$ cat config.mk
export PLATFORM = ihp-sg13g2
export DESIGN_NAME = vending_machine_multi
export DESIGN_NICKNAME = d
export VERILOG_FILES = /design/src/rtl/vm_pkg.sv /design/src/rtl/vm_credit_acc.sv /design/src/rtl/vending_machine_multi.sv
export SDC_FILE = /design/constraint.sdc
export NUM_CORES = 1
export LEC_CHECK = 0
export ABC_AREA = 1
export BUFFER_PORTS_ARGS = -buffer_cell sg13g2_buf_2
export CORE_AREA = 22 22 85 88
export CTS_CLUSTER_DIAMETER = 80
export DETAILED_ROUTE_END_ITERATION = 6
export DIE_AREA = 0 0 107 110
export GPL_TIMING_DRIVEN = 0
export PLACE_DENSITY = 0.74
export RECOVER_POWER = 50
export REMOVE_ABC_BUFFERS = 1
export SLEW_MARGIN = 20
export SYNTH_ARGS = -nofsm -noshare
export SYNTH_HDL_FRONTEND = slang
export SYNTH_SLANG_ARGS = --single-unit
$ cat constraint.sdc
create_clock -name clk -period 3.3 [get_ports clk]
set_clock_uncertainty 0.05 [all_clocks]
set_input_delay 0.99 -clock clk [delete_from_list [all_inputs] [get_ports clk]]
set_output_delay 0.99 -clock clk [all_outputs]
set_load 0.01 [all_outputs]
$ cat src/rtl/vm_pkg.sv
// Shared types for the multi-product vending machine: FSM states, coin codes,
// and coin code to half-unit conversion.
package vm_pkg;

  typedef enum logic [2:0] {
    ST_IDLE   = 3'd0,
    ST_ACCUM  = 3'd1,
    ST_VEND   = 3'd2,
    ST_CHANGE = 3'd3
  } state_e;

  localparam logic [1:0] COIN_NONE = 2'b00;
  localparam logic [1:0] COIN_HALF = 2'b01;
  localparam logic [1:0] COIN_ONE  = 2'b10;
  localparam logic [1:0] COIN_TWO  = 2'b11;

  function automatic logic [2:0] coin_value(input logic [1:0] code);
    case (code)
      COIN_HALF: return 3'd1;
      COIN_ONE:  return 3'd2;
      COIN_TWO:  return 3'd4;
      default:   return 3'd0;
    endcase
  endfunction

endpackage

$ cat src/rtl/vm_credit_acc.sv
// Credit register: saturating-free add with MAX_CREDIT guard, price subtract,
// and decrement-by-one for serial change return.
module vm_credit_acc #(
  parameter int CREDIT_W   = 6,
  parameter int MAX_CREDIT = 40
) (
  input  logic                clk,
  input  logic                rst,
  input  logic                i_add_en,
  input  logic [2:0]          i_coin_val,
  input  logic                i_sub_en,
  input  logic [CREDIT_W-1:0] i_price,
  input  logic                i_dec_en,
  output logic [CREDIT_W-1:0] o_credit,
  output logic [CREDIT_W-1:0] o_eff,
  output logic                o_coin_ok
);

  logic [CREDIT_W-1:0] r_credit;
  logic [CREDIT_W:0]   w_sum;
  logic [CREDIT_W-1:0] w_nxt;

  // One extra bit so a coin on top of a near-full credit cannot wrap.
  assign w_sum     = {1'b0, r_credit} + {{(CREDIT_W-2){1'b0}}, i_coin_val};
  assign o_coin_ok = (w_sum <= (CREDIT_W+1)'(MAX_CREDIT));
  assign o_eff     = (i_add_en && o_coin_ok) ? w_sum[CREDIT_W-1:0] : r_credit;
  assign o_credit  = r_credit;

  always_comb begin
    w_nxt = o_eff;
    if (i_dec_en)
      w_nxt = (r_credit != '0) ? r_credit - CREDIT_W'(1) : '0;
    else if (i_sub_en && (o_eff >= i_price))
      w_nxt = o_eff - i_price;
  end

  always_ff @(posedge clk or posedge rst) begin
    if (rst) r_credit <= '0;
    else     r_credit <= w_nxt;
  end

endmodule

$ cat src/rtl/vending_machine_multi.sv
// Multi-product vending controller: coin intake, per-item price selection,
// vend pulse and serial change/refund return.
module vending_machine_multi
  import vm_pkg::*;
#(
  parameter int                          N_ITEMS     = 4,
  parameter int                          CREDIT_W    = 6,
  parameter int                          MAX_CREDIT  = 40,
  parameter logic [N_ITEMS*CREDIT_W-1:0] ITEM_PRICES = {6'd10, 6'd3, 6'd6, 6'd4},
  parameter bit                          AUTO_VEND   = 1'b0,
  localparam int                         ID_W        = (N_ITEMS > 1) ? $clog2(N_ITEMS) : 1
) (
  input  logic                clk,
  input  logic                rst,
  input  logic [1:0]          coins,
  input  logic                sel_valid,
  input  logic [ID_W-1:0]     sel_id,
  input  logic                cancel,
  output logic                sell,
  output logic [ID_W-1:0]     sell_id,
  output logic                change,
  output logic                coin_reject,
  output logic                sel_deny,
  output logic [CREDIT_W-1:0] credit,
  output logic [2:0]          state
);

  state_e              r_state, w_nxt_state;
  logic                r_sell, r_change, r_reject, r_deny;
  logic [ID_W-1:0]     r_sell_id;
  logic                w_sell_nxt, w_change_nxt, w_reject_nxt, w_deny_nxt;
  logic [ID_W-1:0]     w_sell_id_nxt;

  logic [CREDIT_W-1:0] w_prices [N_ITEMS];
  logic [CREDIT_W-1:0] w_price, w_eff, w_credit;
  logic [ID_W-1:0]     w_idx;
  logic                w_id_ok, w_active, w_coin, w_coin_ok, w_coin_take;
  logic                w_vend, w_refund, w_dec;

  for (genvar g = 0; g < N_ITEMS; g++) begin : g_price
    assign w_prices[g] = ITEM_PRICES[g*CREDIT_W +: CREDIT_W];
  end

  assign w_id_ok     = (32'(sel_id) < N_ITEMS);
  assign w_idx       = (AUTO_VEND || !w_id_ok) ? '0 : sel_id;
  assign w_price     = w_prices[w_idx];
  assign w_active    = (r_state == ST_IDLE) || (r_state == ST_ACCUM);
  assign w_coin      = (coins != COIN_NONE);
  assign w_coin_take = w_active && w_coin && w_coin_ok;
  assign w_refund    = w_active && cancel;
  assign w_dec       = (r_state == ST_CHANGE);
  // Vend decision uses the effective credit so a coin and selection in the
  // same cycle can complete a purchase.
  assign w_vend      = w_active && !cancel && (w_eff >= w_price) &&
                       (AUTO_VEND || (sel_valid && w_id_ok));

  vm_credit_acc #(
    .CREDIT_W   (CREDIT_W),
    .MAX_CREDIT (MAX_CREDIT)
  ) u_acc (
    .clk        (clk),
    .rst        (rst),
    .i_add_en   (w_active),
    .i_coin_val (coin_value(coins)),
    .i_sub_en   (w_vend),
    .i_price    (w_price),
    .i_dec_en   (w_dec),
    .o_credit   (w_credit),
    .o_eff      (w_eff),
    .o_coin_ok  (w_coin_ok)
  );

  always_ff @(posedge clk or posedge rst) begin
    if (rst) begin
      r_state   <= ST_IDLE;
      r_sell    <= 1'b0;
      r_sell_id <= '0;
      r_change  <= 1'b0;
      r_reject  <= 1'b0;
      r_deny    <= 1'b0;
    end else begin
      r_state   <= w_nxt_state;
      r_sell    <= w_sell_nxt;
      r_sell_id <= w_sell_id_nxt;
      r_change  <= w_change_nxt;
      r_reject  <= w_reject_nxt;
      r_deny    <= w_deny_nxt;
    end
  end

  always_comb begin
    w_nxt_state = ST_IDLE;
    case (r_state)
      ST_IDLE, ST_ACCUM: begin
        w_nxt_state = w_coin_take ? ST_ACCUM : r_state;
        if (w_refund)    w_nxt_state = (w_eff != '0) ? ST_CHANGE : ST_IDLE;
        else if (w_vend) w_nxt_state = ST_VEND;
      end
      ST_VEND:   w_nxt_state = (w_credit != '0) ? ST_CHANGE : ST_IDLE;
      ST_CHANGE: w_nxt_state = (w_credit == '0) ? ST_IDLE : ST_CHANGE;
      default:   w_nxt_state = ST_IDLE;
    endcase
  end

  always_comb begin
    w_sell_nxt    = w_vend;
    w_sell_id_nxt = w_vend ? w_idx : r_sell_id;
    w_change_nxt  = w_dec && (w_credit != '0);
    w_reject_nxt  = w_coin && !w_coin_take;
    w_deny_nxt    = sel_valid &&
                    (!w_active || (!AUTO_VEND && !cancel && !w_vend));
  end

  assign sell        = r_sell;
  assign sell_id     = r_sell_id;
  assign change      = r_change;
  assign coin_reject = r_reject;
  assign sel_deny    = r_deny;
  assign credit      = w_credit;
  assign state       = r_state;

endmodule

==> results of run 1 <==
power by group:
group	switching [mW]	internal, mW
clock	0.0347	0.0184
sequential	0.0409	0.329
combinational	0.283	0.185
synth_stat cells (all sizes together):
cell type / instances / share of area [%]
a21o: 1 / 0.65
a21oi: 6 / 2.8
a22oi: 1 / 0.55
and2: 1 / 0.46
buf: 3 / 1.8
dfrbpq: 14 / 35
inv: 21 / 6.1
nand2: 53 / 21
nand2b: 4 / 1.8
nand3: 12 / 5.5
nand4: 7 / 3.9
nor2: 11 / 4.1
nor2b: 8 / 3.7
nor3: 2 / 0.92
nor4: 1 / 0.55
o21ai: 12 / 5.5
tielo: 1 / 0.37
xnor2: 2 / 1.5
xor2: 5 / 3.7
routing by layer:
layer | up-vias | global-route usage [%] | part of all wire (%)
Metal4 | 0 | 0.163 | 3.6
Metal2 | 425 | 12.1 | 55
Metal3 | 17 | 6.53 | 41
Metal5 | - | 0 | 0
Metal1 | 601 | - | -
critical path: stages:
cell and delay, ns:
buf_2 0.08, nand2_1 0.07, xnor2_1 0.12, nand3_1 0.14
nand2_2 0.07, nand3_1 0.16, nand2_2 0.09, nand2_2 0.06
nand2_2 0.05, nand3_1 0.17, buf_2 0.14, o21ai_1 0.10
buf_2 0.11, xnor2_1 0.13, nand2_2 0.09, nand3_1 0.07
nand3_1 0.11, buf_4 0.12, nor2b_1 0.06, nand2_1 0.05
nand3_1 0.04, nand2_1 0.06
area by class of cell:
type                    instances  area share, %
multi-input cells             126           50.5
flip-flops and latches         14           30.9
repair buffers                 31           11.6
inverters                      21           5.40
clock buffers                   3           1.23
tie cells                       1          0.327
cells by family (layout without fill, tap and decap cells):
| family | Yosys count | after routing | share of synthesized area, % |
|---|---|---|---|
| AND/OR/NAND/NOR | 99 | 99 | 42.2 |
| buffers and inverters | 24 | 55 | 7.93 |
| AO/OA/AOI/OAI | 20 | 20 | 9.50 |
| flip-flops | 14 | 14 | 34.9 |
| XOR/XNOR | 7 | 7 | 5.17 |
| other | 1 | 1 | 0.369 |
sequential cells by signal, indices dropped and copies added, names as in the netlist:
| signal | flops |
|---|---|
| u_acc.o_credit | 6 |
| sell_id | 2 |
| state | 2 |
| change | 1 |
| coin_reject | 1 |
| sel_deny | 1 |
| sell | 1 |
per-stage QoR:
stage	worst slack, ns	hold WS (ns)
global placement	-0.207	0.232
floorplan	0.274	0.244
CTS	0.0476	0.254
detailed placement	-0.147	0.231
global route	-0.0158	0.264
finish	0.207	0.248
layout by cell type, fill, tap and decap left out, types with 2 or more instances in the layout:
| master | instances |
|---|---|
| o21ai_1 | 12 |
| nor2b_1 | 8 |
| nand2_2 | 10 |
| dfrbpq_1 | 14 |
| nor3_1 | 2 |
| nand2b_1 | 4 |
| a21oi_1 | 6 |
| nor2_1 | 11 |
| buf_1 | 16 |
| xor2_1 | 5 |
| nand2_1 | 43 |
| buf_2 | 17 |
| nand4_1 | 7 |
| xnor2_1 | 2 |
| inv_1 | 20 |
| nand3_1 | 12 |
worst max path at each step:
stage	cells after the start	end
after floorplan	19	u_acc.o_credit[0]$_DFF_PP0_
after global placement	17	u_acc.o_credit[2]$_DFF_PP0_
after detailed placement	20	u_acc.o_credit[1]$_DFF_PP0_
after CTS	20	u_acc.o_credit[0]$_DFF_PP0_
after global routing	23	u_acc.o_credit[0]$_DFF_PP0_
final	22	u_acc.o_credit[0]$_DFF_PP0_
repair_timing:
action | in CTS | in global routing
setup buffers | 0 | 6
gates resized for setup | 0 | 4
hold buffers | 0 | 0
setup endpoints to repair | 0 | 11
endpoints found under the hold margin | 0 | 0
==> reports/qor.yml, run 1 <==
outcome:
  status: "finished, final reports clean"
critical_path:
  reg2reg_to: "u_acc.o_credit[0]$_DFF_PP0_"
  setup.worst_path.class: "primary input to flip-flop"
  end_kind: "flip-flop"
  arrival_ns: 3.11
  startpoint: "coins[1]"
  worstPathRequired_ns: 3.31
  r2r_slack_ns: 0.86
  r2r_cells: 21
  start_kind: "primary input"
  reg2reg_from: "u_acc.o_credit[0]$_DFF_PP0_"
  path_max_fanout: 8
finish:
  diodes: 0
  stdcell_area_mm2: 0.00222
  area_growth_syn_to_layout_pct: 12.8
  final_core_util_pct: 54.9
  drive_above_1_share_pct: 14.8
  final-seq-area_um2: 686
  nFillCells: 265
  multiInputGateArea_mm2: 0.00112
  final_cells: 196
  nets: 206
timing:
  setup_tns_ns: 0
  setup_violations: 0
  post-route-period-util_pct: 93.7
  fin_crit_ns: 3.09
  max_slew_margin_pct: 88.5
  drv_fanout: 0
  tightest_slew_ns: 0.288
  drv_slew: 0
  fmax_mhz: 323
  hold_viol_final: 0
floorplanning:
  die_y_um: 110
  die_area_mm2: 0.0118
  rows: 17
  coreArea_mm2: 0.00404
  io_pins: 23
  tapCellCount: 0
  die_x_um: 107
  start_util_pct: 48.7
min_path:
  hp-start: "sell_id[1]$_DFFE_PP0P_"
  whs_path_depth: 2
  worstHoldPathType: "flip-flop to flip-flop"
  hold_end: "sell_id[1]$_DFFE_PP0P_"
power:
  power_uw: 891
  cellPowerDensity_mw_per_mm2: 402
  p_leak_nw: 118
  ir_worst_vdd_mv: 3.21
drt:
  wl_um: 3730
  dr_wl_metal3_um: 1540
  dr_wl_metal4_um: 133
  drc: 0
  wl_per_cell_um: 19.1
  drtIter0Drc: 70
  metal2Wirelength_um: 2060
  viasPerCell: 5.32
  dr_total_vias: 1043
  postRouteAntennaNets: 0
  dr.pass1.iters: 4
placement:
  dp_cells: 187
  port_buffers: 21
  place_area_mm2: 0.00215
  gp_congestion: 0.474
  hpwl_um: 3090
clocking:
  numCtsBuffers: 3
  clkTransAtPathRegs_ns: 0.07
  h-tree-depth: 1
  ctsRootBufferMaster: "buf_2"
  cts_sinks: 14
  clock_latency_ns: 0.18
  clock_path_buffers: 2
  cts_tree: "built"
global_route:
  antenna_found_initial: 0
  grt_start_max_net_pins: 9
  overflow: 0
  grt_pass1_wl_um: 5910
  grt_usage_pct: 4.53
  grt_pass1_vias: 1018
yosys:
  synth_warnings: 1
  syn_avg_cell_area_um2: 11.9
  yosysUniqueCellTypes: 22
  synth.yosys.seq_area_share_pct: 34.9
  ys_ff_latch: 14
  synthesis.instances: 165
  syn-cell-area_mm2: 0.00197
run:
  cap_viol_max_count: 0
No activity file was read; power rests on OpenSTA's default activity.
==> inputs of run 2 (changes only) <==
Settings changed: ABC_AREA 1 to default, CORE_AREA 22 22 85 88 to default, CORE_MARGIN from default to 22, CORE_UTILIZATION from default to 54, CTS_CLUSTER_SIZE from default to 8, DIE_AREA 0 0 107 110 to default, PLACE_DENSITY 0.74 to 0.78.
==> run 2 against run 1 <==
Hold slack improved by 0.032 ns. Clock power decreased by 6.2%. Synthesized cell count decreased by 4.8%. Largest power group unchanged.
==> reports/qor.yml, run 2 <==
drt:
  dr_wl_metal4_um: 239  # was 133 um
  dr.pass1.iters: 4  # unchanged
  drtIter0Drc: 91  # was 70
  drc: 0  # unchanged
  dr_total_vias: 1223  # was 1043
  wl_per_cell_um: 23.9  # was 19.1 um
  viasPerCell: 6.58  # was 5.32
  postRouteAntennaNets: 0  # unchanged
  metal2Wirelength_um: 2340  # was 2060 um
  dr_wl_metal3_um: 1870  # was 1540 um
  wl_um: 4450  # was 3730 um
yosys:
  netlist.area_leader.share_pct: 32.8  # was 34.9%
  ys.flop_type: "dfrbpq_1"  # unchanged
  synth_xor_area_share_pct: 4.86  # was 5.17%
  ys_top_cells_by_count: "nand2_1, nor2_1, o21ai_1"  # was nand2_1, inv_1, dfrbpq_1
  syn_avg_cell_area_um2: 13.3  # was 11.9 um^2
  synth-simple-area-share_pct: 32.3  # was 42.2%
  synth_area_leaders: "dfrbpq_1, o21ai_1, nand2_1"  # was dfrbpq_1, nand2_1, inv_1
  post-synth-top-count-cell: "nand2_1"  # unchanged
  synth_top_area_cell: "dfrbpq_1"  # unchanged
  synth_warnings: 1  # unchanged
  ys_ff_latch: 14  # unchanged
  synth_mux_area_share_pct: 4.34  # was 0%
  synthesis.instances: 157  # was 165
  synth.yosys.seq_area_share_pct: 32.8  # was 34.9%
  synth_comb_area_leader: "simple AND/OR/NAND/NOR gates"  # unchanged
  synth_compound_area_share_pct: 18.3  # was 9.50%
  yosysUniqueCellTypes: 32  # was 22
  syn-cell-area_mm2: 0.00209  # was 0.00197 mm^2
critical_path:
  cp_cell_sequence: "buf_2, buf_1, o21ai_1, a221oi_1, nor4_2, xnor2_1, a22oi_1, nand2b_2, nand2_2, nor2_2, mux2_1"  # was buf_2, nand2_1, xnor2_1, nand3_1, nand2_2, nand3_1, nand2_2, nand2_2, nand2_2, nand3_1, buf_2, o21ai_1, buf_2, xnor2_1, nand2_2, nand3_1, nand3_1, buf_4, nor2b_1, nand2_1, nand3_1, nand2_1
  path_max_fanout: 8  # unchanged
  cpPeakStageDelay_ns: 0.34  # was 0.17 ns
  worstPathRequired_ns: 3.31  # about the same
  cpMaxStageDelayCell: "a221oi_1"  # was nand3_1
  r2r_slack_ns: 0.91  # was 0.86 ns
  setup.worst_path.class: "primary input to flip-flop"  # unchanged
  end_kind: "flip-flop"  # unchanged
  start_kind: "primary input"  # unchanged
  arrival_ns: 2.86  # was 3.11 ns
finish:
  diodes: 0  # unchanged
  layout_common_cells: "buf_1, nand2_1, nor2_1, o21ai_1"  # was nand2_1, inv_1, buf_2, buf_1, dfrbpq_1
  final_cells: 186  # was 196
  largest_reg_flops: 6  # unchanged
  nets: 196  # was 206
  stdcell_area_mm2: 0.00229  # was 0.00222 mm^2
  drive_above_1_share_pct: 12.4  # was 14.8%
  mostFrequentLayoutCell: "buf_1"  # was nand2_1
  area_growth_syn_to_layout_pct: 9.37  # was 12.8%
clocking:
  clkTransAtPathRegs_ns: 0.07  # about the same
  clock_latency_ns: 0.17  # was 0.18 ns
  numCtsBuffers: 3  # unchanged
  cts_tree: "built"  # unchanged
  cts_sinks: 14  # unchanged
  post-cts-setup-buffers: 0  # unchanged
  clock_path_buffers: 2  # unchanged
  ctsResizeCount: 0  # unchanged
  h-tree-depth: 1  # unchanged
  ctsHoldBuffers: 0  # unchanged
  ctsRootBufferMaster: "buf_2"  # unchanged
placement:
  hpwl_um: 3680  # was 3090 um
  gp_congestion: 0.494  # was 0.474
  place_area_mm2: 0.00228  # was 0.00215 mm^2
  dp_cells: 183  # was 187
  port_buffers: 21  # unchanged
floorplanning:
  io_pins: 23  # unchanged
  tapCellCount: 0  # unchanged
  start_util_pct: 55.9  # was 48.7%
  die_x_um: 106  # was 107 um
  die_y_um: 106  # was 110 um
  rows: 16  # was 17
  coreArea_mm2: 0.00374  # was 0.00404 mm^2
  die_area_mm2: 0.0113  # was 0.0118 mm^2
timing:
  fin_crit_ns: 2.86  # was 3.09 ns
  setup_tns_ns: 0  # unchanged
  tightest_slew_ns: 0.375  # was 0.288 ns
  max_slew_margin_pct: 85.0  # was 88.5%
  post-route-period-util_pct: 86.5  # was 93.7%
  fmax_mhz: 350  # was 323 MHz
  holdWs_ns: 0.280  # was 0.248 ns
  drv_fanout: 0  # unchanged
  setup_violations: 0  # unchanged
  hold_viol_final: 0  # unchanged
  drv_slew: 0  # unchanged
  rsz0062_at_grt: "no"
global_route:
  grt_pass1_vias: 1170  # was 1018
  grt_start_max_net_pins: 9  # unchanged
  grt_usage_pct: 5.65  # was 4.53%
  antenna_found_initial: 0  # unchanged
  overflow: 0  # unchanged
  grt_pass1_wl_um: 7230  # was 5910 um
min_path:
  worstHoldPathType: "flip-flop to flip-flop"  # unchanged
power:
  ir_worst_vdd_mv: 3.86  # was 3.21 mV
  power_uw: 880  # was 891 uW
  p_leak_nw: 99.4  # was 118 nW
  cellPowerDensity_mw_per_mm2: 385  # was 402 mW/mm^2
outcome:
  status: "finished, final reports clean"  # unchanged
run:
  cap_viol_max_count: 0  # unchanged
==> run 2: path summary, 6_finish.rpt <==
check,startpoint,end,cells past startpoint
worst max-delay path,coins[0],sell_id[1]$_DFFE_PP0P_,11
min in group asynchronous,rst,u_acc.o_credit[1]$_DFF_PP0_,3
max in group asynchronous,rst,state[0]$_DFFE_PP0P_,4
worst min register to register,sell_id[0]$_DFFE_PP0P_,sell_id[0]$_DFFE_PP0P_,1
worst max register to register,u_acc.o_credit[0]$_DFF_PP0_,sell_id[1]$_DFFE_PP0P_,11
worst min-delay path,sell_id[0]$_DFFE_PP0P_,sell_id[0]$_DFFE_PP0P_,1
==> run 2: stage by stage <==
step                      util, %  setup WS [ns]
final                        61.1          0.445
after global routing         61.1          0.326
after CTS                    61.6          0.479
after detailed placement     60.9          0.284
after global placement       58.7          0.526
after floorplan                 -          0.835
==> run 2: power breakdown <==
part | internal [mW] | total [mW] | switching (mW)
registers | 0.329 | 0.364 | 0.0346
logic | 0.177 | 0.466 | 0.289
clock network | 0.0183 | 0.0498 | 0.0314
==> run 2: worst max-delay path: cells and delay by family <==
kind / cells / cell delay (ns)
compound gates: 3 / 0.71
xor+xnor: 1 / 0.25
buf+inv: 2 / 0.20
mux: 1 / 0.19
simple gates: 4 / 0.51
==> run 2: cell type report <==
| type | instances | area, um^2 |
|---|---|---|
| fill | 217 | 1460 |
| multi-input combinational | 124 | 1250 |
| sequential | 14 | 686 |
| timing repair buffer | 32 | 252 |
| inverter | 12 | 65.3 |
| clock buffer | 3 | 27.2 |
| tie | 1 | 7.26 |
==> run 2: logic make-up (layout without fill, tap and decap cells) <==
logic type      after synthesis  in the layout
simple gates                 74             74
compound gates               38             38
buf+inv                      18             47
flops                        14             14
xor+xnor                      7              7
mux                           5              5
other cells                   1              1
==> run 2: per-layer routing <==
layer   GRT usage (%)  share of wire, %  vias to the layer above
Metal4          0.178               5.4                        0
Metal3           8.16                42                       50
Metal2           15.2                53                      567
Metal1              -                 -                      606
Metal5              0                 0                        -
==> inputs of run 3 (changes only) <==
Settings changed: REMOVE_ABC_BUFFERS 1 to default.
==> run 3 against run 2 <==
Routed wire length down 4.9%. Combinational power up 2%. Count of clock-buffer cells in the layout unchanged. Critical endpoint unchanged.
==> reports/qor.yml, run 3 (synthesis gave the netlist of run 2 again) <==
drt:
  wl_per_cell_um: 22.5  # was 23.9 um
  dr.pass1.iters: 4  # unchanged
  viasPerCell: 6.34  # was 6.58
  drtIter0Drc: 98  # was 91
  drc: 0  # unchanged
  wl_um: 4230  # was 4450 um
  postRouteAntennaNets: 0  # unchanged
  dr_total_vias: 1192  # was 1223
floorplanning:
  die_area_mm2: 0.0113  # unchanged
  tapCellCount: 0  # unchanged
  coreArea_mm2: 0.00374  # unchanged
  die_x_um: 106  # unchanged
  die_y_um: 106  # unchanged
  start_util_pct: 55.9  # unchanged
  rows: 16  # unchanged
  io_pins: 23  # unchanged
finish:
  multiInputGateArea_mm2: 0.00125  # unchanged
  final-seq-area_um2: 686  # unchanged
  nFillCells: 207  # was 217
  layout_common_cells: "buf_1, nand2_1, nor2_1, o21ai_1, dfrbpq_1"  # was buf_1, nand2_1, nor2_1, o21ai_1
  area_growth_syn_to_layout_pct: 11.8  # was 9.37%
  diodes: 0  # unchanged
  mostFrequentLayoutCell: "buf_1"  # unchanged
  nets: 198  # was 196
  drive_above_1_share_pct: 12.8  # was 12.4%
  largest_reg_flops: 6  # unchanged
timing:
  setup_violations: 0  # unchanged
  max_slew_margin_pct: 86.6  # was 85.0%
  drv_slew: 0  # unchanged
  tightest_slew_ns: 0.336  # was 0.375 ns
  post-route-period-util_pct: 83.4  # was 86.5%
  setup_tns_ns: 0  # unchanged
  fin_crit_ns: 2.75  # was 2.86 ns
  hold_viol_final: 0  # unchanged
  rsz0062_at_grt: "no"  # unchanged
  fmax_mhz: 363  # was 350 MHz
  drv_fanout: 0  # unchanged
critical_path:
  cp_cell_sequence: "buf_8, buf_1, o21ai_1, a221oi_1, nor4_2, xnor2_1, a22oi_1, nand2b_2, nand2_2, nor2_2, mux2_1"  # was buf_2, buf_1, o21ai_1, a221oi_1, nor4_2, xnor2_1, a22oi_1, nand2b_2, nand2_2, nor2_2, mux2_1
  start_kind: "primary input"  # unchanged
  reg2reg_from: "u_acc.o_credit[4]$_DFF_PP0_"  # was u_acc.o_credit[0]$_DFF_PP0_
  worstPathRequired_ns: 3.31  # about the same
  path_buf_inv: 2  # unchanged
  end_kind: "flip-flop"  # unchanged
  r2r_slack_ns: 1.08  # was 0.91 ns
  path_delay_family: "compound AO/OA/AOI/OAI gates"  # unchanged
  setup.worst_path.class: "primary input to flip-flop"  # unchanged
  arrival_ns: 2.77  # was 2.86 ns
  reg2reg_to: "sell_id[1]$_DFFE_PP0P_"  # unchanged
  cpMaxStageDelayCell: "a221oi_1"  # unchanged
  r2r_cells: 11  # unchanged
  path_max_fanout: 8  # unchanged
  cpPeakStageDelay_ns: 0.31  # was 0.34 ns
clocking:
  post-cts-setup-buffers: 0  # unchanged
  clock_path_buffers: 2  # unchanged
  clkTransAtPathRegs_ns: 0.08  # was 0.07 ns
  cts_tree: "built"  # unchanged
  numCtsBuffers: 3  # unchanged
  clock_latency_ns: 0.17  # about the same
  ctsRootBufferMaster: "buf_2"  # unchanged
  ctsResizeCount: 0  # unchanged
  cts_sinks: 14  # unchanged
  ctsHoldBuffers: 0  # unchanged
  h-tree-depth: 1  # unchanged
global_route:
  grt_start_max_net_pins: 9  # unchanged
  grt_usage_pct: 5.54  # was 5.65%
  grt_pass1_vias: 1233  # was 1170
  grt_pass1_wl_um: 7050  # was 7230 um
  antenna_found_initial: 0  # unchanged
  overflow: 0  # unchanged
power:
  p_leak_nw: 97.8  # was 99.4 nW
  ir_worst_vdd_mv: 3.54  # was 3.86 mV
  power_uw: 889  # was 880 uW
  cellPowerDensity_mw_per_mm2: 380  # was 385 mW/mm^2
outcome:
  status: "finished, final reports clean"  # unchanged
min_path:
  whs_path_depth: 2  # was 1
  worstHoldPathType: "flip-flop to flip-flop"  # unchanged
  hold_end: "u_acc.o_credit[5]$_DFF_PP0_"  # was sell_id[0]$_DFFE_PP0P_
  hp-start: "u_acc.o_credit[5]$_DFF_PP0_"  # was sell_id[0]$_DFFE_PP0P_
placement:
  hpwl_um: 3530  # was 3680 um
  gp_congestion: 0.514  # was 0.494
  port_buffers: 19  # was 21
yosys:
  synthesis.nets: 165
run:
  cap_viol_max_count: 0  # unchanged
## run 3: cell types whose count changed in the layout (fill, tap and decap cells not counted), sizes merged
| cell | change |
|---|---|
| buf | +2 |
## run 3: how the worst max path moves through the flow
stage / startpoint / end / cells past startpoint
after floorplan: coins[0] / state[0]$_DFFE_PP0P_ / 10
after global placement: coins[1] / state[0]$_DFFE_PP0P_ / 10
after detailed placement: coins[0] / sell_id[1]$_DFFE_PP0P_ / 11
after CTS: coins[0] / sell_id[1]$_DFFE_PP0P_ / 11
after global routing: coins[0] / u_acc.o_credit[1]$_DFF_PP0_ / 11
final: coins[0] / sell_id[1]$_DFFE_PP0P_ / 11
## run 3: power by group
part | total (mW) | switching [mW] | internal (mW)
combinational | 0.473 | 0.284 | 0.189
clock | 0.0514 | 0.0330 | 0.0184
sequential | 0.364 | 0.0351 | 0.329
total | 0.889 | 0.352 | 0.537
## run 3: worst register-to-register path, stage delays in order, from the launching register on
cell and delay (ns):
dfrbpq_1 0.22, buf_8 0.08, buf_1 0.15, inv_1 0.12, a221oi_1 0.33, nor4_2 0.12
xnor2_1 0.24, a22oi_1 0.23, nand2b_2 0.17, nand2_2 0.07, nor2_2 0.12, mux2_1 0.18
## run 3: per-layer routing
metal / routed length (um) / global-route usage (%) / vias up
Metal1: - / - / 613
Metal3: 1790 / 8.36 / 49
Metal2: 2250 / 14.7 / 530
Metal5: 0 / 0 / -
Metal4: 187 / 0 / 0
## run 3: stage by stage
stage | setup slack, ns | instances | cell area, um^2 | hold slack, ns | util (%)
6_report | 0.548 | 188 | 2340 | 0.262 | 62.5
5_1_grt | 0.385 | 188 | 2340 | 0.291 | 62.5
4_1_cts | 0.583 | 188 | 2360 | 0.265 | 62.9
3_5_place_dp | 0.392 | 185 | 2330 | 0.243 | 62.2
3_3_place_gp | 0.543 | 176 | 2260 | 0.258 | 60.5
2_1_floorplan | 0.769 | 157 | 2090 | 0.275 | -
## run 3: layout make-up
type	count	area share (%)
timing repair buffer	28	9.39
clock buffer	3	1.16
buffer	6	3.57
tie	1	0.310
multi-input combinational	124	53.5
sequential	14	29.3
inverter	12	2.79
